==> config.mk <==
export PLATFORM = ihp-sg13g2
export DESIGN_NAME = demux_vc_flat
export DESIGN_NICKNAME = d
export VERILOG_FILES = /design/src/rtl/demux_vc_pkg.sv /design/src/rtl/demux_vc_if.sv /design/src/rtl/demux_vc_skid_buffer.sv /design/src/rtl/demux_vc.sv /design/src/flat_wrapper.sv
export SDC_FILE = /design/constraint.sdc
export NUM_CORES = 1
export LEC_CHECK = 0
export BUFFER_PORTS_ARGS = -buffer_cell sg13g2_buf_4
export CAP_MARGIN = 10
export CORE_UTILIZATION = 59
export DETAILED_ROUTE_END_ITERATION = 16
export GPL_TIMING_DRIVEN = 0
export PLACE_DENSITY = 0.86
export RECOVER_POWER = 50
export SLEW_MARGIN = 15
export SYNTH_ARGS = -nofsm -noshare
export SYNTH_HDL_FRONTEND = slang
export SYNTH_SLANG_ARGS = --single-unit
==> constraint.sdc <==
create_clock -name clk -period 3.1 [get_ports clk]
set_clock_uncertainty 0.1 [all_clocks]
set_input_delay 0.465 -clock clk [delete_from_list [all_inputs] [get_ports clk]]
set_output_delay 0.465 -clock clk [all_outputs]
set_load 0.02 [all_outputs]
==> src/rtl/demux_vc_pkg.sv <==
// Shared constants and helpers for the virtual-channel demultiplexer.
package demux_vc_pkg;

  localparam int DATA_W_DEF = 6;
  localparam int VC_BIT_DEF = DATA_W_DEF - 1;
  localparam int VC0        = 0;
  localparam int VC1        = 1;
  localparam int NUM_VC     = 2;

  typedef logic [1:0] occ_t;

  localparam occ_t OCC_FULL = 2'd2;

  function automatic occ_t occ_after(input occ_t occ, input logic push, input logic pop);
    return occ + occ_t'(push) - occ_t'(pop);
  endfunction

endpackage

==> src/rtl/demux_vc_if.sv <==
// Merged-stream input and per-VC output handshake bundle for demux_vc.
interface demux_vc_if #(
  parameter int DATA_W = demux_vc_pkg::DATA_W_DEF
);

  logic              valid_in;
  logic [DATA_W-1:0] data_in;
  logic              ready_in;
  logic              pause_VC0;
  logic              pause_VC1;
  logic              valid_out_VC0;
  logic              valid_out_VC1;
  logic [DATA_W-1:0] data_out_VC0;
  logic [DATA_W-1:0] data_out_VC1;

  modport master (
    output valid_in, data_in, pause_VC0, pause_VC1,
    input  ready_in, valid_out_VC0, valid_out_VC1, data_out_VC0, data_out_VC1
  );

  modport slave (
    input  valid_in, data_in, pause_VC0, pause_VC1,
    output ready_in, valid_out_VC0, valid_out_VC1, data_out_VC0, data_out_VC1
  );

endinterface

==> src/rtl/demux_vc_skid_buffer.sv <==
// vc_skid_buffer: 2-entry FIFO holding one VC's words; head stays visible after it drains.
module vc_skid_buffer
  import demux_vc_pkg::*;
#(
  parameter int DATA_W = DATA_W_DEF
) (
  input  logic              clk,
  input  logic              reset,
  input  logic              push,
  input  logic              pop,
  input  logic [DATA_W-1:0] din,
  output logic [DATA_W-1:0] dout,
  output logic              valid,
  output occ_t              occ
);

  logic [DATA_W-1:0] ent0;
  logic [DATA_W-1:0] ent1;

  always_ff @(posedge clk or posedge reset) begin
    if (reset) begin
      ent0 <= '0;
      ent1 <= '0;
      occ  <= '0;
    end else begin
      case ({push, pop})
        2'b10: begin
          if (occ == 2'd0) ent0 <= din;
          else             ent1 <= din;
          occ <= occ + 2'd1;
        end
        2'b01: begin
          // a lone pop from one entry leaves ent0 as the last-seen head
          if (occ == 2'd2) ent0 <= ent1;
          occ <= occ - 2'd1;
        end
        2'b11: begin
          if (occ == 2'd2) begin
            ent0 <= ent1;
            ent1 <= din;
          end else begin
            ent0 <= din;
          end
        end
        default: ;
      endcase
    end
  end

  assign dout  = ent0;
  assign valid = (occ != 2'd0);

endmodule

==> src/rtl/demux_vc.sv <==
// Virtual-channel demux: routes the merged stream to two skid buffers by class bit.
// Optional pop counters per VC when DEMUX_VC_STATS_EN is defined.
module demux_vc
  import demux_vc_pkg::*;
#(
  parameter int DATA_W = DATA_W_DEF,
  parameter int VC_BIT = DATA_W - 1,
  parameter int CNT_W  = 8
) (
  input  logic             clk,
  input  logic             reset,
`ifdef DEMUX_VC_STATS_EN
  output logic [CNT_W-1:0] cnt_VC0,
  output logic [CNT_W-1:0] cnt_VC1,
`endif
  demux_vc_if.slave        bus
);

  if (CNT_W < 1) begin : g_bad_cnt_w
    $error("demux_vc: CNT_W must be at least 1");
  end

  logic              ready_q;
  logic              accept;
  logic [NUM_VC-1:0] push;
  logic [NUM_VC-1:0] pop;
  logic [NUM_VC-1:0] valid;
  occ_t              occ [NUM_VC];
  logic [DATA_W-1:0] dout [NUM_VC];

  assign accept    = bus.valid_in && ready_q;
  assign push[VC0] = accept && !bus.data_in[VC_BIT];
  assign push[VC1] = accept &&  bus.data_in[VC_BIT];
  assign pop[VC0]  = valid[VC0] && !bus.pause_VC0;
  assign pop[VC1]  = valid[VC1] && !bus.pause_VC1;

  vc_skid_buffer #(.DATA_W(DATA_W)) u_vc0 (
    .clk   (clk),
    .reset (reset),
    .push  (push[VC0]),
    .pop   (pop[VC0]),
    .din   (bus.data_in),
    .dout  (dout[VC0]),
    .valid (valid[VC0]),
    .occ   (occ[VC0])
  );

  vc_skid_buffer #(.DATA_W(DATA_W)) u_vc1 (
    .clk   (clk),
    .reset (reset),
    .push  (push[VC1]),
    .pop   (pop[VC1]),
    .din   (bus.data_in),
    .dout  (dout[VC1]),
    .valid (valid[VC1]),
    .occ   (occ[VC1])
  );

  // ready looks at post-update occupancy so an accepted word always has a free slot
  always_ff @(posedge clk or posedge reset) begin
    if (reset) begin
      ready_q <= 1'b0;
    end else begin
      ready_q <= (occ_after(occ[VC0], push[VC0], pop[VC0]) < OCC_FULL) &&
                 (occ_after(occ[VC1], push[VC1], pop[VC1]) < OCC_FULL);
    end
  end

  assign bus.ready_in      = ready_q;
  assign bus.valid_out_VC0 = valid[VC0];
  assign bus.valid_out_VC1 = valid[VC1];
  assign bus.data_out_VC0  = dout[VC0];
  assign bus.data_out_VC1  = dout[VC1];

`ifdef DEMUX_VC_STATS_EN
  always_ff @(posedge clk or posedge reset) begin
    if (reset) begin
      cnt_VC0 <= '0;
      cnt_VC1 <= '0;
    end else begin
      if (pop[VC0]) cnt_VC0 <= cnt_VC0 + CNT_W'(1);
      if (pop[VC1]) cnt_VC1 <= cnt_VC1 + CNT_W'(1);
    end
  end
`endif

endmodule

==> src/flat_wrapper.sv <==
// flat-port wrapper written by rule: the top's interface ports become plain ports
module demux_vc_flat import demux_vc_pkg::*;
#(
  parameter int DATA_W = DATA_W_DEF,
  parameter int VC_BIT = DATA_W - 1,
  parameter int CNT_W  = 8
)
  (clk, reset, bus_valid_in, bus_data_in, bus_pause_VC0, bus_pause_VC1, bus_ready_in, bus_valid_out_VC0, bus_valid_out_VC1, bus_data_out_VC0, bus_data_out_VC1);
  demux_vc_if #(.DATA_W(DATA_W)) bus_i ();
  input  logic clk;
  input  logic reset;
  input wire logic [$bits(bus_i.valid_in)-1:0] bus_valid_in;
  input wire logic [$bits(bus_i.data_in)-1:0] bus_data_in;
  input wire logic [$bits(bus_i.pause_VC0)-1:0] bus_pause_VC0;
  input wire logic [$bits(bus_i.pause_VC1)-1:0] bus_pause_VC1;
  output wire logic [$bits(bus_i.ready_in)-1:0] bus_ready_in;
  output wire logic [$bits(bus_i.valid_out_VC0)-1:0] bus_valid_out_VC0;
  output wire logic [$bits(bus_i.valid_out_VC1)-1:0] bus_valid_out_VC1;
  output wire logic [$bits(bus_i.data_out_VC0)-1:0] bus_data_out_VC0;
  output wire logic [$bits(bus_i.data_out_VC1)-1:0] bus_data_out_VC1;
  assign bus_i.valid_in = bus_valid_in;
  assign bus_i.data_in = bus_data_in;
  assign bus_i.pause_VC0 = bus_pause_VC0;
  assign bus_i.pause_VC1 = bus_pause_VC1;
  assign bus_ready_in = bus_i.ready_in;
  assign bus_valid_out_VC0 = bus_i.valid_out_VC0;
  assign bus_valid_out_VC1 = bus_i.valid_out_VC1;
  assign bus_data_out_VC0 = bus_i.data_out_VC0;
  assign bus_data_out_VC1 = bus_i.data_out_VC1;
  demux_vc #(.DATA_W(DATA_W), .VC_BIT(VC_BIT), .CNT_W(CNT_W)) u_core (.clk(clk), .reset(reset), .bus(bus_i));
endmodule
==> out/results.md, run 1 <==
| Stage | Result | Value |
| --- | --- | --- |
| run | Max Cap Viol | 0 |
| sta | Final critical-path required period | 1267 ps |
| setup path | Reg2Reg Launch Point | u_core.u_vc0.occ[0]$_DFFE_PP0P_ |
| floorplan | Well tap count | 0 |
| hold path | Path category of the worst min-delay check | reg -> reg |
| hold path | Endpoint with the worst hold slack | u_core.u_vc0.ent1[5]$_DFFE_PP0P_ |
| yosys | Post-synthesis instance area | 2464 µm² |
| sta | Least setup slack across all paths after layout | 1833 ps |
| global routing | Vias in the first global route | 993 |
| placed design | Port bufs | 25 |
| detailed routing | Routed vias/inst | 5.967 |
| placed design | Final Wtd Congestion | 0.4769 |
| yosys | Number of distinct library cells after synthesis | 23 |
| floorplan | Cell row count | 16 |
| cts | Number of post-CTS setup repair buffers | 0 |
| final layout | Growth of design area from synthesis to finish | 19.44% |
| global routing | Antenna violations before repair | 0 |
| yosys | Cell count after synthesis | 109 |
| floorplan | Die footprint | 9925 µm² |
| setup path | Slowest library cell on the worst path | sg13g2_dfrbpq_1 |
| global routing | Overall track demand over capacity in global routing | 5.750% |
| sta | Achievable frequency | 789.0 MHz |
| global routing | Largest net degree at the start of global routing | 9 |
| yosys | Top cell type by total area after synthesis | sg13g2_dfrbpq_1 |
| pwr | Leakage power of the design | 83.05 nW |
| floorplan | Die width | 99.63 µm |
| sta | Final Slew Violations | 0 |
| hold path | Depth of the worst hold-timing path | 1 |
| yosys | Part of the Yosys area used for sequential elements | 57.66% |
| sta | Setup Total Neg Slack | 0 ps |
| final layout | Non-filler instance count after layout | 151 |
| setup path | Cell family contributing the most delay on the critical path | flip-flops |
| placed design | Post-place setup slack | 1662 ps |
| cts | Number of buffers on the longest clock path | 2 |
| sta | Pin slew with the least headroom to its limit | 324.7 ps |
| yosys | Syn nets | 120 |
| pwr | Power per Cell Area | 402.8 nW/µm² |
| setup path | Arrival time worst endpoint | 700 ps |
| floorplan | Vertical die dimension | 99.63 µm |
| detailed routing | DR pass1 iterations | 4 |
| placed design | Placed instance count | 139 |
| cts | Cts bufs inserted | 9 |
| setup path | Element type at the critical path start | flop |
| cts | Post-CTS Hold Fix Bufs | 0 |
| detailed routing | Antenna-violating nets left | 0 |
| cts | Clock Sinks | 29 |
| cts | Resized cells post-CTS | 0 |
| hold path | Start point of the worst min-delay path | u_core.u_vc0.ent1[5]$_DFFE_PP0P_ |
| setup path | Worst r2r path cells | 5 |
| setup path | Setup crit end kind | primary output |
| yosys | Top flip-flop cell by instance count after synthesis | sg13g2_dfrbpq_1 |
| floorplan | Placeable core region | 3890 µm² |
| final layout | Diodes inserted | 0 |
| setup path | Bufs and invs on worst path | 1 |
| detailed routing | Total detailed-routing wirelength | 3673 µm |
| sta | Portion of the clock cycle consumed by the worst path in the final layout | 40.88% |
| setup path | Max FO, Critical Path | 7 |
| detailed routing | Remaining routing DRC violations | 0 |
| setup path | Register-to-register setup slack | 1940 ps |
| sta | Unrepaired setup endpoints after global routing | no |
| yosys | Syn. warnings | 1 |
| pwr | Worst IR Drop VDD | 2.843 mV |
| outcome | Outcome | completed |
| sta | Max-fanout violation count | 0 |
| global routing | First-pass GRT wire length | 6033 µm |
| setup path | Crit path cell chain | or2_1, buf_4 |
| setup path | Worst Path Required | 2530 ps |
| cts | Later-pin clock latency in the skew report | 210 ps |
| setup path | Reg2reg end | u_core.u_vc0.dout[1]$_DFFE_PP0P_ |
| sta | Slew headroom | 87.05% |
| detailed routing | Wire per inst | 24.32 µm |
| setup path | Path type of the worst setup path | reg -> out |
| final layout | Fraction of final layout cells sized beyond drive strength 1 | 24.50% |
| cts | CTS tree | done |
| yosys | Top area cells in the synthesized netlist | sg13g2_dfrbpq_1, sg13g2_mux2_1, sg13g2_a221oi_1 |
| cts | Depth of the CTS H-tree | 3 |
| yosys | Post-synthesis sequential element count | 29 |
| global routing | Total grt overflow | 0 |
| final layout | Final-stage net count | 161 |
| floorplan | Initial cell density of the core | 63.34% |
| placed design | Post-detailed-placement half-perimeter wirelength | 2883 µm |
| setup path | Delay of the slowest cell on the worst path | 250 ps |
| sta | Fin. Hold Viols | 0 |
| detailed routing | Via count | 901 |
| yosys | Yosys top cell area share | 57.66% |
| yosys | Avg Synthesized Cell Area | 22.61 µm² |
| cts | Clock transition at the register clock pins on the worst setup and hold paths after CTS | 50 ps |
| floorplan | Top-level I/O count | 26 |
| sta | Final count of negative-setup-slack endpoints | 0 |
| detailed routing | DRC marker count from the first detailed-route iteration | 38 |
| cts | Cell at the root of the clock tree | sg13g2_buf_2 |
-- cell usage in the layout (no fill, tap or decap) --
master and instances:
sg13g2_xnor2_1 2, sg13g2_buf_1 7, sg13g2_nor2_2 1, sg13g2_nor2_1 4
sg13g2_o21ai_1 4, sg13g2_nor3_1 1, sg13g2_or2_1 2, sg13g2_a21oi_1 4
sg13g2_a221oi_1 3, sg13g2_nand2b_1 2, sg13g2_mux2_1 32, sg13g2_nor2b_1 3
sg13g2_buf_2 11, sg13g2_nand3b_1 1, sg13g2_inv_1 9, sg13g2_nor4_1 1
sg13g2_and3_1 2, sg13g2_nand3_1 1, sg13g2_dfrbpq_1 29, sg13g2_nand2_1 3
sg13g2_buf_4 23, sg13g2_and2_1 3, sg13g2_dlygate4sd2_1 1, sg13g2_a21oi_2 2
-- worst register-to-register path: cells and delay by family (launching register included) --
kind | cells | stage delay [ps]
flops | 1 | 230
mux | 2 | 320
buf+inv | 1 | 160
compound gates | 1 | 130
simple gates | 1 | 100
-- final cells by class --
type / count / area [µm²]
multi-input combinational: 71 / 974.3
clock buffer: 9 / 81.65
sequential: 29 / 1421
timing repair buffer: 30 / 391.9
clock inverter: 3 / 16.33
inverter: 6 / 32.66
buffer: 3 / 25.40
fill: 150 / 947.1
-- stage by stage --
step	util (%)	cell area, µm²	hold WS (ps)	power, W
2_1_floorplan	-	2464	155.8	0.0009210
3_3_place_gp	72.67	2827	165.2	0.001045
3_5_place_dp	73.60	2863	170.0	0.001058
4_1_cts	76.12	2961	183.6	0.001199
5_1_grt	75.65	2943	192.4	0.001240
6_report	75.65	2943	179.5	0.001185
-- logic make-up (layout without fill, tap and decap cells) --
kind of cell	Yosys count	after routing	share of synthesized area, %
flip-flops	29	29	57.66
XOR/XNOR	2	2	1.178
buffers and inverters	9	51	2.504
multiplexers	32	32	23.56
AO/OA/AOI/OAI	13	13	5.891
AND/OR/NAND/NOR	24	24	9.205
-- cell usage after synthesis, types with 2 or more instances --
master and count:
sg13g2_nor2_2 2, sg13g2_nor2b_1 3, sg13g2_nor2_1 3, sg13g2_o21ai_1 4, sg13g2_and3_1 2, sg13g2_nand2_1 2, sg13g2_nand2b_1 2, sg13g2_a21oi_1 4
sg13g2_and2_1 3, sg13g2_mux2_1 32, sg13g2_a21oi_2 2, sg13g2_dfrbpq_1 29, sg13g2_xnor2_1 2, sg13g2_buf_2 3, sg13g2_a221oi_1 3, sg13g2_inv_1 5
sg13g2_or2_1 2
-- where the power goes --
group / internal [W] / switching, W
clock: 0.0000598 / 0.0000811
combinational: 0.000177 / 0.000119
sequential: 0.000695 / 0.0000529
-- layer usage --
metal | global-route usage (%) | routed length [µm]
Metal2 | 14.97 | 2004
Metal3 | 8.783 | 1601
Metal4 | 0 | 67
Metal5 | 0 | 0
-- worst max path at each step --
stage                                    startpoint                               end  slack (ps)  cells after the start
floorplan                                     reset     u_core.bus.ready_in$_DFF_PP0_        1830                      1
finish              u_core.u_vc0.occ[0]$_DFFE_PP0P_                 bus_valid_out_VC0        1830                      2
global placement                              reset  u_core.u_vc1.dout[2]$_DFFE_PP0P_        1610                      2
CTS                 u_core.u_vc0.occ[0]$_DFFE_PP0P_                 bus_valid_out_VC0        1830                      2
detailed placement                   bus_data_in[5]  u_core.u_vc0.ent1[0]$_DFFE_PP0P_        1660                      4
global route        u_core.u_vc0.occ[0]$_DFFE_PP0P_                 bus_valid_out_VC0        1770                      2
-- flip-flops by register name, summed over array words and instances (netlist names) --
| name | count |
|---|---|
| u_core.u_vc0.occ | 2 |
| u_core.u_vc1.dout | 6 |
| u_core.u_vc0.ent1 | 6 |
| u_core.u_vc1.ent1 | 6 |
| u_core.u_vc1.occ | 2 |
| u_core.u_vc0.dout | 6 |
| u_core.bus.ready_in | 1 |
Note: power is estimated with default switching activity, not from simulation.
==> run 2, diff against run 1 <==
--- a/config.mk
+++ b/config.mk
@@ -7,10 +7,10 @@
 export LEC_CHECK = 0
 export BUFFER_PORTS_ARGS = -buffer_cell sg13g2_buf_4
 export CAP_MARGIN = 10
-export CORE_UTILIZATION = 59
+export CORE_UTILIZATION = 49
 export DETAILED_ROUTE_END_ITERATION = 16
 export GPL_TIMING_DRIVEN = 0
-export PLACE_DENSITY = 0.86
+export PLACE_DENSITY = 0.76
 export RECOVER_POWER = 50
 export SLEW_MARGIN = 15
 export SYNTH_ARGS = -nofsm -noshare
==> constraint.sdc (replaced) <==
create_clock -name clk -period 1.1 [get_ports clk]
set_clock_uncertainty 0.1 [all_clocks]
set_input_delay 0.165 -clock clk [delete_from_list [all_inputs] [get_ports clk]]
set_output_delay 0.165 -clock clk [all_outputs]
set_load 0.02 [all_outputs]
==> out/results.md, run 2 (same netlist as run 1, synthesis figures left out) <==
| Stage | Result | Value |
| --- | --- | --- |
| hold path | Path category of the worst min-delay check | in -> reg |
| detailed routing | Detailed-routing wirelength on Metal2 | 2163 µm |
| setup path | Crit path cell chain | dlygate4sd2_1, inv_1, buf_1, buf_1, buf_1 |
| cts | Clock Sinks | 29 |
| final layout | Final-stage net count | 170 |
| final layout | Utilization of the core after routing | 63.87% |
| placed design | Final Wtd Congestion | 0.4762 |
| setup path | Cell seen most often among critical-path stages | sg13g2_buf_1 |
| pwr | Proportion of power drawn by combinational gates | 23.5% |
| sta | Fin. Hold Viols | 0 |
| sta | Final count of negative-setup-slack endpoints | 0 |
| floorplan | Die footprint | 11220 µm² |
| final layout | Growth of design area from synthesis to finish | 24.45% |
| floorplan | Vertical die dimension | 105.9 µm |
| sta | Achievable frequency | 931.6 MHz |
| detailed routing | Remaining routing DRC violations | 0 |
| floorplan | Die width | 105.9 µm |
| global routing | Overall track demand over capacity in global routing | 5.592% |
| pwr | Sequential Power Share | 60.5% |
| final layout | Non-filler instance count after layout | 160 |
| cts | Post-CTS Hold Fix Bufs | 0 |
| floorplan | Cell row count | 18 |
| final layout | Most frequent cells in the layout | sg13g2_mux2_1, sg13g2_buf_4, sg13g2_dfrbpq_1 |
| setup path | Arrival time worst endpoint | 1000 ps |
| cts | Later-pin clock latency in the skew report | 210 ps |
| pwr | Cell-internal power | 0.002737 W |
| cts | Cell at the root of the clock tree | sg13g2_buf_4 |
| detailed routing | DR pass1 iterations | 4 |
| setup path | Slowest library cell on the worst path | sg13g2_buf_1 |
| setup path | Delay of the slowest cell on the worst path | 270 ps |
| detailed routing | Antenna-violating nets left | 0 |
| floorplan | Well tap count | 0 |
| sta | Final Slew Violations | 0 |
| sta | Portion of the clock cycle consumed by the worst path in the final layout | 97.58% |
| sta | Pin slew with the least headroom to its limit | 234.6 ps |
| detailed routing | Metal4 Routed Length | 154 µm |
| global routing | First-pass GRT wire length | 6444 µm |
| cts | Clock transition at the register clock pins on the worst setup and hold paths after CTS | 40 ps |
| global routing | Vias in the first global route | 1015 |
| floorplan | Placeable core region | 4801 µm² |
| setup path | Worst Path Required | 1030 ps |
| pwr | Power per Cell Area | 1132 nW/µm² |
| pwr | Worst IR Drop VDD | 5.578 mV |
| run | Max Cap Viol | 0 |
| outcome | Outcome | completed |
| detailed routing | DRC marker count from the first detailed-route iteration | 45 |
| detailed routing | Routed vias/inst | 6.044 |
| sta | Least setup slack across all paths after layout | 26.59 ps |
| floorplan | Initial cell density of the core | 51.32% |
| setup path | Max FO, Critical Path | 8 |
| sta | Unrepaired setup endpoints after global routing | yes |
| placed design | Post-place setup slack | -64.62 ps |
| detailed routing | Via count | 967 |
| detailed routing | Total length of routed Metal3 wires | 1721 µm |
| pwr | Leakage power of the design | 130.2 nW |
| final layout | Leading cell type in the layout, fill and taps excluded | sg13g2_mux2_1 |
| cts | Number of buffers on the longest clock path | 2 |
| setup path | Element type at the critical path start | input pin |
| placed design | Placed instance count | 139 |
| pwr | Power share of the clock group | 16.0% |
| setup path | Path type of the worst setup path | in -> async |
| placed design | Post-detailed-placement half-perimeter wirelength | 2986 µm |
| cts | Cts bufs inserted | 9 |
| cts | CTS tree | done |
| pwr | Net Switching | 0.0007349 W |
| sta | Max-fanout violation count | 0 |
| setup path | Setup crit end kind | asynchronous set/reset pin |
| placed design | Port bufs | 25 |
| pwr | Net Sw Frac | 21.16% |
| detailed routing | Wire per inst | 25.24 µm |
| global routing | Largest net degree at the start of global routing | 9 |
| final layout | Diodes inserted | 0 |
| final layout | Fraction of final layout cells sized beyond drive strength 1 | 26.25% |
| sta | Worst slack on hold paths | 58.21 ps |
| floorplan | Top-level I/O count | 26 |
| sta | Slew headroom | 90.64% |
| final layout | Final-layout fill cell count | 236 |
| detailed routing | Total detailed-routing wirelength | 4039 µm |
| global routing | Antenna violations before repair | 0 |
| global routing | Total grt overflow | 0 |
| sta | Final critical-path required period | 1073 ps |
| cts | Depth of the CTS H-tree | 3 |
-- run 2: power groups by stage --
stage               sequential (W)  clock, W  combinational (W)
CTS                        0.00212  0.000570           0.000882
floorplan                  0.00220         0           0.000400
global route               0.00214  0.000623           0.000887
detailed placement         0.00213         0           0.000848
finish                     0.00210  0.000555           0.000815
global placement           0.00212         0           0.000831
-- run 2: path summary, 6_finish.rpt --
check,start,end,slack (ps),cells after the start
hold reg to reg,u_core.u_vc0.ent1[5]$_DFFE_PP0P_,u_core.u_vc0.ent1[5]$_DFFE_PP0P_,180,1
setup reg to reg,u_core.u_vc0.occ[1]$_DFFE_PP0P_,u_core.u_vc0.dout[3]$_DFFE_PP0P_,30,5
setup / recovery,reset,u_core.u_vc1.ent1[1]$_DFFE_PP0P_,30,5
max in group clk,u_core.u_vc0.occ[1]$_DFFE_PP0P_,u_core.u_vc0.dout[3]$_DFFE_PP0P_,30,5
hold / removal,bus_data_in[4],u_core.u_vc1.ent1[4]$_DFFE_PP0P_,60,2
min in group asynchronous,reset,u_core.u_vc0.ent1[4]$_DFFE_PP0P_,310,3
-- run 2: worst max-delay path, delay by kind of cell --
kind     cells  cell delay (ps)
buf+inv      5              840
-- run 2: per-stage QoR --
| step | instance area (µm²) | power [W] | setup TNS, ps |
|---|---|---|---|
| after floorplan | 2464 | 0.002595 | 0 |
| after global placement | 2827 | 0.002949 | -3844 |
| after detailed placement | 2863 | 0.002982 | -961.1 |
| after CTS | 3072 | 0.003570 | 0 |
| after global routing | 3066 | 0.003655 | -561.1 |
| final | 3066 | 0.003472 | 0 |
-- run 2: timing repair --
| action | CTS | global route |
|---|---|---|
| endpoints found under the hold margin | 0 | 0 |
| endpoints found under the setup margin | 15 | 11 |
| pin swaps | 0 | 5 |
| resized for setup | 4 | 2 |
| cloned | 0 | 0 |
| setup buffers | 5 | 4 |
-- run 2: metal layers --
layer / share of wire, % / vias up / track usage, %
Metal1: - / 512 / -
Metal4: 3.8 / 0 / 0.3069
Metal2: 54 / 427 / 13.94
Metal5: 0 / - / 0
Metal3: 43 / 28 / 8.775
-- run 2: layout make-up --
type | count | area (µm²) | share of cell area [%]
buffer | 3 | 41.73 | 1.361
clock buffer | 9 | 130.6 | 4.260
sequential | 29 | 1430 | 46.63
multi-input combinational | 71 | 981.6 | 32.01
timing repair buffer | 39 | 431.8 | 14.08
inverter | 6 | 34.47 | 1.124
clock inverter | 3 | 16.33 | 0.5325
